<file path="config.mk">
export PLATFORM = asap7
export DESIGN_NAME = gpio_debounce_flat
export DESIGN_NICKNAME = d
export VERILOG_FILES = /design/src/rtl/gpio_debounce_if.sv /design/src/rtl/gpio_debounce.sv /design/src/flat_wrapper.sv
export SDC_FILE = /design/constraint.sdc
export NUM_CORES = 1
export LEC_CHECK = 0
export ABC_AREA = 1
export BUFFER_PORTS_ARGS = -buffer_cell BUFx3_ASAP7_75t_R
export CAP_MARGIN = 0
export CORE_ASPECT_RATIO = 0.9
export CORE_MARGIN = 2
export CORE_UTILIZATION = 63
export CORNER = BC
export DETAILED_ROUTE_END_ITERATION = 8
export MAX_ROUTING_LAYER = M5
export PLACE_DENSITY = 0.83
export SLEW_MARGIN = 20
export SYNTH_ARGS = -nofsm -noshare
export SYNTH_HDL_FRONTEND = slang
export SYNTH_SLANG_ARGS = --single-unit
</file>
<file path="constraint.sdc">
# times in ps, capacitances in fF
create_clock -name i_clk -period 265 [get_ports i_clk]
set_input_delay 53 -clock i_clk [delete_from_list [all_inputs] [get_ports i_clk]]
set_output_delay 53 -clock i_clk [all_outputs]
set_load 2 [all_outputs]
</file>
<file path="src/rtl/gpio_debounce_if.sv">
// Wishbone pipelined slave bus for the GPIO debouncer register block.
// Signal names follow the pad-side naming of the debouncer's port list.
interface gpio_debounce_if;
    logic        i_wb_cyc;
    logic        i_wb_stb;
    logic        i_wb_we;
    logic        i_wb_addr;
    logic [31:0] i_wb_data;
    logic [3:0]  i_wb_sel;
    logic        o_wb_stall;
    logic        o_wb_ack;
    logic [31:0] o_wb_data;

    modport master (
        output i_wb_cyc, i_wb_stb, i_wb_we, i_wb_addr, i_wb_data, i_wb_sel,
        input  o_wb_stall, o_wb_ack, o_wb_data
    );

    modport slave (
        input  i_wb_cyc, i_wb_stb, i_wb_we, i_wb_addr, i_wb_data, i_wb_sel,
        output o_wb_stall, o_wb_ack, o_wb_data
    );
endinterface

</file>
<file path="src/rtl/gpio_debounce.sv">
// Per-pin debouncer: 2-flop synchronizer, saturating counter against a shared limit,
// sticky change flags with W1C clear and an OR-reduced registered interrupt.
module gpio_debounce #(
    parameter int                NIN           = 16,
    parameter int                CW            = 16,
    parameter logic [NIN-1:0]    DEFAULT_IN    = '0,
    parameter logic [CW-1:0]     DEFAULT_LIMIT = CW'(32'd1000)
) (
    input  logic                 i_clk,
    input  logic                 i_reset_n,
    gpio_debounce_if.slave       wb,
    input  logic [NIN-1:0]       i_gpio,
    output logic [NIN-1:0]       o_gpio,
    output logic                 o_int
);

    logic [NIN-1:0] sync1_q, sync1_d;
    logic [NIN-1:0] sync2_q, sync2_d;
    logic [NIN-1:0] gpio_q, gpio_d;
    logic [NIN-1:0] sticky_q, sticky_d;
    logic [CW-1:0]  cnt_q [NIN];
    logic [CW-1:0]  cnt_d [NIN];
    logic [CW-1:0]  limit_q, limit_d;
    logic           ack_q, ack_d;
    logic [31:0]    rdata_q, rdata_d;
    logic           int_q, int_d;

    logic [NIN-1:0] event_s;
    logic [NIN-1:0] clr_s;
    logic           wr_s;
    logic [15:0]    gpio16_s;
    logic [15:0]    sticky16_s;
    logic [31:0]    limit32_s;
    logic           unused_s;

    assign unused_s = &{1'b0, wb.i_wb_cyc, wb.i_wb_sel, wb.i_wb_data};

    // Counter saturates at the limit: a mismatch seen with cnt >= limit commits the new level.
    always_comb begin
        sync1_d = i_gpio;
        sync2_d = sync1_q;
        gpio_d  = gpio_q;
        event_s = '0;
        for (int i = 0; i < NIN; i++) begin
            cnt_d[i] = cnt_q[i];
            if (sync2_q[i] != gpio_q[i]) begin
                if (cnt_q[i] >= limit_q) begin
                    gpio_d[i]  = sync2_q[i];
                    cnt_d[i]   = '0;
                    event_s[i] = 1'b1;
                end else begin
                    cnt_d[i] = cnt_q[i] + CW'(1'b1);
                end
            end else begin
                cnt_d[i] = '0;
            end
        end
    end

    // Register writes, sticky update (set beats clear) and read-data capture.
    always_comb begin
        wr_s = wb.i_wb_stb & wb.i_wb_we;
        if (wr_s && !wb.i_wb_addr) begin
            limit_d = wb.i_wb_data[CW-1:0];
            clr_s   = '0;
        end else if (wr_s && wb.i_wb_addr) begin
            limit_d = limit_q;
            clr_s   = wb.i_wb_data[NIN-1:0];
        end else begin
            limit_d = limit_q;
            clr_s   = '0;
        end
        sticky_d = (sticky_q & ~clr_s) | event_s;
        int_d    = |sticky_q;
        ack_d    = wb.i_wb_stb;

        gpio16_s               = 16'h0000;
        gpio16_s[NIN-1:0]      = gpio_q;
        sticky16_s             = 16'h0000;
        sticky16_s[NIN-1:0]    = sticky_q;
        limit32_s              = 32'h0000_0000;
        limit32_s[CW-1:0]      = limit_q;

        if (wb.i_wb_stb) begin
            rdata_d = wb.i_wb_addr ? {gpio16_s, sticky16_s} : limit32_s;
        end else begin
            rdata_d = rdata_q;
        end
    end

    always_ff @(posedge i_clk or negedge i_reset_n) begin
        if (!i_reset_n) begin
            sync1_q  <= DEFAULT_IN;
            sync2_q  <= DEFAULT_IN;
            gpio_q   <= DEFAULT_IN;
            sticky_q <= '0;
            limit_q  <= DEFAULT_LIMIT;
            ack_q    <= 1'b0;
            rdata_q  <= 32'h0000_0000;
            int_q    <= 1'b0;
            for (int i = 0; i < NIN; i++) begin
                cnt_q[i] <= '0;
            end
        end else begin
            sync1_q  <= sync1_d;
            sync2_q  <= sync2_d;
            gpio_q   <= gpio_d;
            sticky_q <= sticky_d;
            limit_q  <= limit_d;
            ack_q    <= ack_d;
            rdata_q  <= rdata_d;
            int_q    <= int_d;
            for (int i = 0; i < NIN; i++) begin
                cnt_q[i] <= cnt_d[i];
            end
        end
    end

    assign o_gpio        = gpio_q;
    assign o_int         = int_q;
    assign wb.o_wb_stall = 1'b0;
    assign wb.o_wb_ack   = ack_q;
    assign wb.o_wb_data  = rdata_q;

endmodule
</file>
<file path="src/flat_wrapper.sv">
// flat-port wrapper written by rule: the top's interface ports become plain ports
module gpio_debounce_flat 
#(
    parameter int                NIN           = 16,
    parameter int                CW            = 16,
    parameter logic [NIN-1:0]    DEFAULT_IN    = '0,
    parameter logic [CW-1:0]     DEFAULT_LIMIT = CW'(32'd1000)
)
  (i_clk, i_reset_n, i_gpio, o_gpio, o_int, wb_i_wb_cyc, wb_i_wb_stb, wb_i_wb_we, wb_i_wb_addr, wb_i_wb_data, wb_i_wb_sel, wb_o_wb_stall, wb_o_wb_ack, wb_o_wb_data);
  gpio_debounce_if wb_i ();
  input  logic i_clk;
  input  logic i_reset_n;
  input  logic [NIN-1:0] i_gpio;
  output logic [NIN-1:0] o_gpio;
  output logic o_int;
  input wire logic [$bits(wb_i.i_wb_cyc)-1:0] wb_i_wb_cyc;
  input wire logic [$bits(wb_i.i_wb_stb)-1:0] wb_i_wb_stb;
  input wire logic [$bits(wb_i.i_wb_we)-1:0] wb_i_wb_we;
  input wire logic [$bits(wb_i.i_wb_addr)-1:0] wb_i_wb_addr;
  input wire logic [$bits(wb_i.i_wb_data)-1:0] wb_i_wb_data;
  input wire logic [$bits(wb_i.i_wb_sel)-1:0] wb_i_wb_sel;
  output wire logic [$bits(wb_i.o_wb_stall)-1:0] wb_o_wb_stall;
  output wire logic [$bits(wb_i.o_wb_ack)-1:0] wb_o_wb_ack;
  output wire logic [$bits(wb_i.o_wb_data)-1:0] wb_o_wb_data;
  assign wb_i.i_wb_cyc = wb_i_wb_cyc;
  assign wb_i.i_wb_stb = wb_i_wb_stb;
  assign wb_i.i_wb_we = wb_i_wb_we;
  assign wb_i.i_wb_addr = wb_i_wb_addr;
  assign wb_i.i_wb_data = wb_i_wb_data;
  assign wb_i.i_wb_sel = wb_i_wb_sel;
  assign wb_o_wb_stall = wb_i.o_wb_stall;
  assign wb_o_wb_ack = wb_i.o_wb_ack;
  assign wb_o_wb_data = wb_i.o_wb_data;
  gpio_debounce #(.NIN(NIN), .CW(CW), .DEFAULT_IN(DEFAULT_IN), .DEFAULT_LIMIT(DEFAULT_LIMIT)) u_core (.i_clk(i_clk), .i_reset_n(i_reset_n), .wb(wb_i), .i_gpio(i_gpio), .o_gpio(o_gpio), .o_int(o_int));
endmodule
</file>
# Word-level counts from Yosys, hierarchy flattened
# Index checks and enable logic that the tools add are counted.
[totals] out_inout_bits=51 wordCells=178 ff_bits=370 input_bits=58
[op_classes] n_lt_le_gt_ge=16 add_sub_neg=16 bitwise_logic=4 eq_ne=16 muxes=67 reduce_logical=20
[op_table] op="2-to-1 mux 16 bit" n=34
[op_table] op="adder 16 x 1 -> 16 bit, second input constant" n=16
[op_table] op="greater-or-equal comparator 16 bit" n=16
[op_table] op="2-to-1 mux 1 bit" n=32
[op_table] op="2-to-1 mux 32 bit" n=1
[op_table] op="AND reduction 2 bit" n=16
[op_table] op="AND 16 bit" n=1
[op_table] op="!= test 1 bit" n=16
[op_table] op="NOT 16 bit" n=1
[op_table] op="bitwise OR 16 bit" n=1
[op_table] op="OR reduction 16 bit" n=1
[op_table] op="logical AND 1 bit" n=2
[op_table] op="AND 1 bit" n=1
[op_table] op="zero test 1 bit" n=1

# Longest topological paths before layout
# Gate-level depths: netlist (run 1).
[depth] word_depth=7 ltp_mapped=11 ltp_nobuf=10

# Worst setup path before layout (run 1)
# OpenSTA, ideal clock, no wires.
[synth_timing] path_type="register -> register" startpoint="register u_core.limit_q[0]" endpoint="register u_core.cnt_q[191] (netlist bit)" synth_period_minus_slack_ps=237.8 t_arrival_ps=222.7 required_time_ps=249.9 n_path_buf=2 stages_incl_launch_ff=11 setup_slack_ps=27.2 setup_ps=15.1 cell_sequence="DFFASRHQNx1 > INVx1 > BUFx3 > NAND2x1 > AO21x1 > AOI21x1 > OAI21x1 > AOI21x1 > NAND2x2 > BUFx6f > AOI21x1"
[synth_lines] element="from (decl)" line_no="gpio_debounce.sv:23" rtl="logic [CW-1:0] limit_q, limit_d;"
[synth_lines] element="from (signal assigned)" line_no="gpio_debounce.sv:109" rtl="limit_q <= limit_d;"
[synth_lines] element="to (signal, indexed assignment)" line_no="gpio_debounce.sv:114" rtl="cnt_q[i] <= cnt_d[i];"
[synth_lines] element="to (decl)" line_no="gpio_debounce.sv:21" rtl="logic [CW-1:0] cnt_q [NIN];"

==> flow_summary_export.csv, run 1 <==
group,metric,value,unit
floorplanning,start_util,0.6372,
synth,ys_ff_latch,370,
cts,htreeDepth,1,
sta,fin_setup_tns,0,ps
global_routing,grt_pass1_vias,23018,
route,dr_total_vias,24509,
worst_setup_path,crit_path_start_kind,"register",
worst_setup_path,critPathMaxFanout,22,
placed_design,gp_congestion,0.6501,
power,finalPower,6446,µW
synth,yosysSeqAreaShare,0.3649,
sta,max-slew-margin-rel,0.3906,
job,cap_violations,0,
route,wire_per_inst,2.177,µm
final_layout,fin_area,424.0,µm²
synth,synthFlopType,"DFFASRHQNx1",
synth,synth_common_cells,"NOR2x1 (467), DFFASRHQNx1 (370), NAND2x1 (355)",
route,ant_nets,0,
synth,ys_async_sr_fraction,1.000,
sta,clock-skew-final,9.828,ps
cts,clk_latency,74,ps
route,drt_iter0_markers,590,
hold_path,hold_path.class,"input pin to register",
sta,finalMaxSlewViolations,0,
worst_setup_path,critPathKind,"register to register",
placed_design,io_buffer_count,86,
final_layout,seqCellArea,140.3,µm²
route,drcViolationCount,0,
synth,yosys.area.top_type,"DFFASRHQNx1",
cts,path_clk_slew,20,ps
placed_design,place_area,411.5,µm²
synth,synthesis.area,384.3,µm²
global_routing,use_m4,0.02348,
final_layout,fillers,2840,
final_layout,diodes,0,
global_routing,grt_pass1_wl,11960,µm
cts,clock-sinks,370,
worst_setup_path,required,317,ps
final_layout,stdcell_count,3483,
cts,cts_tree,"built",
sta,finalSetupViolations,0,
sta,tightestPinTransition,195.0,ps
synth,synth_cells,2735,
power,p_per_area,15200,nW/µm²
global_routing,busiest_layer,"M2",
power,leakage,0.2287,µW
power,worst_ir_drop_vdd,8.116,mV
synth,yosysMostFrequentCell,"NOR2x1",
global_routing,track_usage,0.1436,
sta,rsz0062_at_grt,"no",
cts,clock_path_buffers,3,
synth,synth_top_area_frac,0.3649,
outcome,status,"finished, final reports clean",
worst_setup_path,crit_path_end_kind,"register",
placed_design,place_inst,3386,
route,totalWireLength,7581,µm
global_routing,grt-ovfl-total,0,
route,wirelength_m2,2504,µm
global_routing,m2_usage,0.2542,
sta,fmax,3870,MHz
sta,fin_crit,258.4,ps
synth,syn_area_per_cell,0.1405,µm²
global_routing,m3_usage,0.2389,
route,vias_per_cell,7.037,
cts,cts-root-buf,"BUFx8",
floorplanning,top_level_ports,109,
sta,hold_violations,0,
synth,ys_types,39,
floorplanning,die_x,30.04,µm
synth,synthTopCellsByArea,"DFFASRHQNx1 (36%), XOR2x2 (12%), NOR2x1 (11%)",
floorplanning,die_y,27.43,µm
worst_setup_path,arrival,311,ps
floorplanning,placement_rows,86,
route,m3_wirelength,3963,µm
final_layout,layout-drive-gt1-share,0.2296,
final_layout,synthToLayoutAreaGrowth,10.32,%
sta,fin_crit_sh,0.9752,
cts,cts_buffers,20,
floorplanning,design.die.area,823.9,µm²
sta,layout_setup_ws,6.579,ps
route,drt_first_pass_iters,6,
final_layout,fin_nets,3313,
placed_design,pre_cts_slack,11.06,ps
final_layout,multiInputGateArea,217.2,µm²
global_routing,grt_max_degree,69,
floorplanning,core,603.1,µm²
synth,yosys_warnings,1,
route,wl_m4,915,µm
placed_design,dp_hpwl,5663,µm
[layout make-up]
class                   count  share of cell area
multi-input cells        1918              0.5123
flip-flops and latches    370              0.3308
tie cells                 371             0.03827
inverters                 349             0.03649
clock inverters             8            0.001582
well taps                 216             0.01486
clock buffers              26             0.01657
repair buffers            225             0.04907
[stage by stage]
stage / hold WS [ps] / utilization
2_1_floorplan: 27.21 / -
3_3_place_gp: 31.10 / 0.6823
3_5_place_dp: 31.26 / 0.6823
4_1_cts: 0.3987 / 0.7017
5_1_grt: 0.005579 / 0.7030
6_report: 0.4037 / 0.7030
[kinds of logic after synthesis]
group	synth area share
AO/OA/AOI/OAI	0.1283
XOR/XNOR	0.1492
adder cells (fa/ha/maj)	0.001707
buffers and inverters	0.06961
flip-flops	0.3649
other	0.0002276
AND/OR/NAND/NOR	0.2860
[layer usage]
layer,share of wire,up-vias
M7,0,-
M6,0,0
M5,0.026,0
M1,-,9121
M3,0.52,1461
M4,0.12,151
M2,0.33,13776
[where the power goes]
group          switching (µW)  internal [µW]
clock                     753            759
combinational            1780           1200
sequential                256           1710
total                    2790           3660
[registers in the layout, indices dropped and copies added, names as in the netlist]
name	count
u_core.o_int	1
u_core.cnt_q	256
u_core.sticky16_s	16
u_core.o_gpio	16
u_core.sync2_q	16
u_core.wb.o_wb_ack	1
u_core.limit_q	16
u_core.sync1_q	16
u_core.wb.o_wb_data	32
[placed cells by master, fill, tap and decap left out, types with 67 or more instances in the layout]
| cell | count |
|---|---|
| INVx1 | 342 |
| XNOR2x2 | 67 |
| DFFASRHQNx1 | 370 |
| NAND2x1 | 355 |
| BUFx3 | 140 |
| OAI21x1 | 163 |
| AO21x1 | 67 |
| AOI21x1 | 159 |
| XOR2x2 | 283 |
| NOR2x1 | 467 |
| TIEHIx1 | 370 |
[critical path, cell delays in order (launching register included)]
cell and delay, ps:
DFFASRHQNx1 48, BUFx6f 23, XOR2x2 35, NOR2x1 13, NAND3x1 13, NOR2x1 11, AOI21x1 24, NAND2x2 35
AOI21x1 17
[worst paths after layout]
check | start | end | slack, ps | cells after the start
setup / recovery | u_core.limit_q[11] | u_core.cnt_q[253] | 7 | 8
hold / removal | wb_i_wb_data[13] | u_core.sticky16_s[13] | 0.4 | 3
setup reg to reg | u_core.limit_q[11] | u_core.cnt_q[253] | 7 | 8
hold reg to reg | u_core.sync1_q[15] | u_core.sync2_q[15] | 29 | 1
max in group asynchronous | i_reset_n | u_core.cnt_q[150] | 143 | 4
min in group asynchronous | i_reset_n | u_core.cnt_q[115] | 8 | 3
[timing repair]
action	in CTS	in global routing
gates resized for setup	0	1
setup buffers	0	6
setup endpoints to repair	0	28
endpoints found under the hold margin	58	2
hold buffers	55	2
Note: power is estimated with default switching activity, not from simulation.
==> run 2: changes to the inputs <==
--- a/config.mk
+++ b/config.mk
@@ -8,13 +8,14 @@
 export ABC_AREA = 1
 export BUFFER_PORTS_ARGS = -buffer_cell BUFx3_ASAP7_75t_R
 export CAP_MARGIN = 0
-export CORE_ASPECT_RATIO = 0.9
+export CORE_ASPECT_RATIO = 0.6
 export CORE_MARGIN = 2
 export CORE_UTILIZATION = 63
 export CORNER = BC
 export DETAILED_ROUTE_END_ITERATION = 8
 export MAX_ROUTING_LAYER = M5
 export PLACE_DENSITY = 0.83
+export SETUP_SLACK_MARGIN = 40.0
 export SLEW_MARGIN = 20
 export SYNTH_ARGS = -nofsm -noshare
 export SYNTH_HDL_FRONTEND = slang
==> constraint.sdc (replaced) <==
# times in ps, capacitances in fF
create_clock -name i_clk -period 325 [get_ports i_clk]
set_input_delay 65 -clock i_clk [delete_from_list [all_inputs] [get_ports i_clk]]
set_output_delay 65 -clock i_clk [all_outputs]
set_load 2 [all_outputs]
==> run 2 against run 1 <==
Compared with the run above: wire length barely moved; power fell by 19%; worst setup slack improved by 37 ps; hold slack improved by 2.4 ps; critical path type unchanged; critical endpoint is now u_core.cnt_q[123]; largest cell class unchanged.
==> flow_summary_export.csv, run 2 (synthesized netlist as in run 1, its figures left out) <==
group,metric,value,unit
cts,cts-root-buf,"BUFx8",
sta,fin_setup_tns,0,ps
hold_path,hold_path.class,"input pin to register",
final_layout,final_cell_mix,"NOR2x1 (467), DFFASRHQNx1 (370), TIEHIx1 (370), NAND2x1 (355), INVx1 (342)",
placed_design,dp_hpwl,5564,µm
power,finalPower,5216,µW
global_routing,grt-ovfl-total,0,
cts,cts_buffers,19,
route,drt_iter0_markers,587,
route,wl_m4,910,µm
global_routing,grt_pass1_wl,11760,µm
route,wire_per_inst,2.231,µm
route,m3_wirelength,3875,µm
route,drcViolationCount,0,
floorplanning,placement_rows,70,
floorplanning,start_util,0.6393,
route,drt_first_pass_iters,4,
cts,htreeDepth,1,
final_layout,largest_reg_flops,256,
cts,clock_path_buffers,3,
route,dr_total_vias,24328,
sta,clock-skew-final,7.949,ps
final_layout,largest_register,"u_core.cnt_q",
worst_setup_path,arrival,344,ps
placed_design,io_buffer_count,86,
global_routing,grt_max_degree,90,
hold_path,min-delay-start,"i_gpio[6]",
final_layout,fin_nets,3272,
outcome,status,"finished, final reports clean",
hold_path,hold_depth,2,
worst_setup_path,crit_path_start_kind,"register",
power,leakage,0.2244,µW
sta,finalMaxSlewViolations,0,
power,worst_ir_drop_vdd,6.005,mV
sta,fin_crit_sh,0.8665,
final_layout,layout-drive-gt1-share,0.2191,
global_routing,grt_pass1_vias,22163,
floorplanning,die_y,23.13,µm
placed_design,gp_congestion,0.6400,
final_layout,diodes,0,
route,dr.max_layer_used,"M5",
worst_setup_path,rrSetupSlack,43,ps
worst_setup_path,critPathKind,"register to register",
floorplanning,top_level_ports,109,
route,ant_nets,0,
cts,clk_latency,71,ps
final_layout,layout_commonest_cell,"NOR2x1",
route,totalWireLength,7584,µm
worst_setup_path,worstReg2RegStart,"u_core.limit_q[11]",
global_routing,track_usage,0.1414,
cts,cts_tree,"built",
sta,tightestPinTransition,155.0,ps
route,wirelength_m2,2640,µm
sta,fmax,3551,MHz
sta,finalSetupViolations,0,
worst_setup_path,critPathMaxFanout,17,
sta,hold_violations,0,
job,cap_violations,0,
cts,clock-sinks,370,
worst_setup_path,crit_path_end_kind,"register",
floorplanning,die_x,35.89,µm
final_layout,synthToLayoutAreaGrowth,8.888,%
sta,max-slew-margin-rel,0.5157,
worst_setup_path,r2r_cells,7,
worst_setup_path,r2r_end,"u_core.cnt_q[123]",
floorplanning,design.die.area,830.1,µm²
route,vias_per_cell,7.157,
power,p_per_area,12460,nW/µm²
sta,rsz0062_at_grt,"no",
sta,fin_crit,281.6,ps
hold_path,hold_end,"u_core.sync1_q[6]",
worst_setup_path,required,387,ps
floorplanning,core,601.1,µm²
cts,path_clk_slew,17,ps
-- run 2: per-stage QoR --
stage	area, µm²	instances	setup slack [ps]	util	hold slack [ps]
after detailed placement	407.1	3319	33.95	0.6773	31.39
after global placement	407.1	3319	38.24	0.6773	30.85
after CTS	416.1	3374	41.05	0.6922	0.07561
final	418.5	3399	43.39	0.6962	2.790
after floorplan	400.5	3104	87.16	-	30.83
after global routing	418.5	3399	40.55	0.6962	1.283
-- run 2: what timing repair did --
item / 4_1_cts / 5_1_grt
resized for setup: 0 / 1
setup buffers: 2 / 23
hold endpoints to repair: 31 / 2
hold buffers: 23 / 2
pin swaps: 1 / 6
gates cloned: 0 / 0
setup endpoints to repair: 25 / 75
-- run 2: critical path, stage by stage (launching register included) --
cell         delay, ps
DFFASRHQNx1         60
BUFx3               33
XOR2x2              32
NOR2x1              12
AND4x1              25
AOI21x1             31
NAND2x2             47
NOR2x1              17
-- run 2: worst max-delay path by stage --
stage / end / slack [ps] / startpoint / depth (start not counted)
final: u_core.cnt_q[123] / 43 / u_core.limit_q[11] / 7
after global routing: u_core.cnt_q[159] / 41 / u_core.limit_q[11] / 8
after CTS: u_core.cnt_q[29] / 41 / u_core.limit_q[7] / 8
after detailed placement: u_core.cnt_q[124] / 34 / u_core.limit_q[12] / 8
after global placement: u_core.cnt_q[124] / 38 / u_core.limit_q[12] / 8
after floorplan: u_core.cnt_q[191] / 87 / u_core.limit_q[0] / 10
-- run 2: layer usage --
layer / vias up / track usage
M3: 1511 / 0.2321
M5: 0 / 0.01391
M2: 13648 / 0.2642
M6: 0 / -
M4: 132 / 0.01634
M7: - / -
M1: 9037 / -
-- run 2: report_power, final --
part	total [µW]	switching, µW	internal (µW)
combinational	2440	1460	984
clock	1170	602	573
sequential	1600	210	1390
total	5220	2270	2950
-- run 2: final cells by class --
cell class / instances / area (µm²)
clock buffer: 23 / 6.430
clock inverter: 7 / 0.6124
fill: 2890 / 182.6
inverter: 349 / 15.47
multi-input combinational: 1918 / 217.2
sequential: 370 / 140.3
tap: 176 / 5.132
tie: 371 / 16.23
timing repair buffer: 185 / 17.13
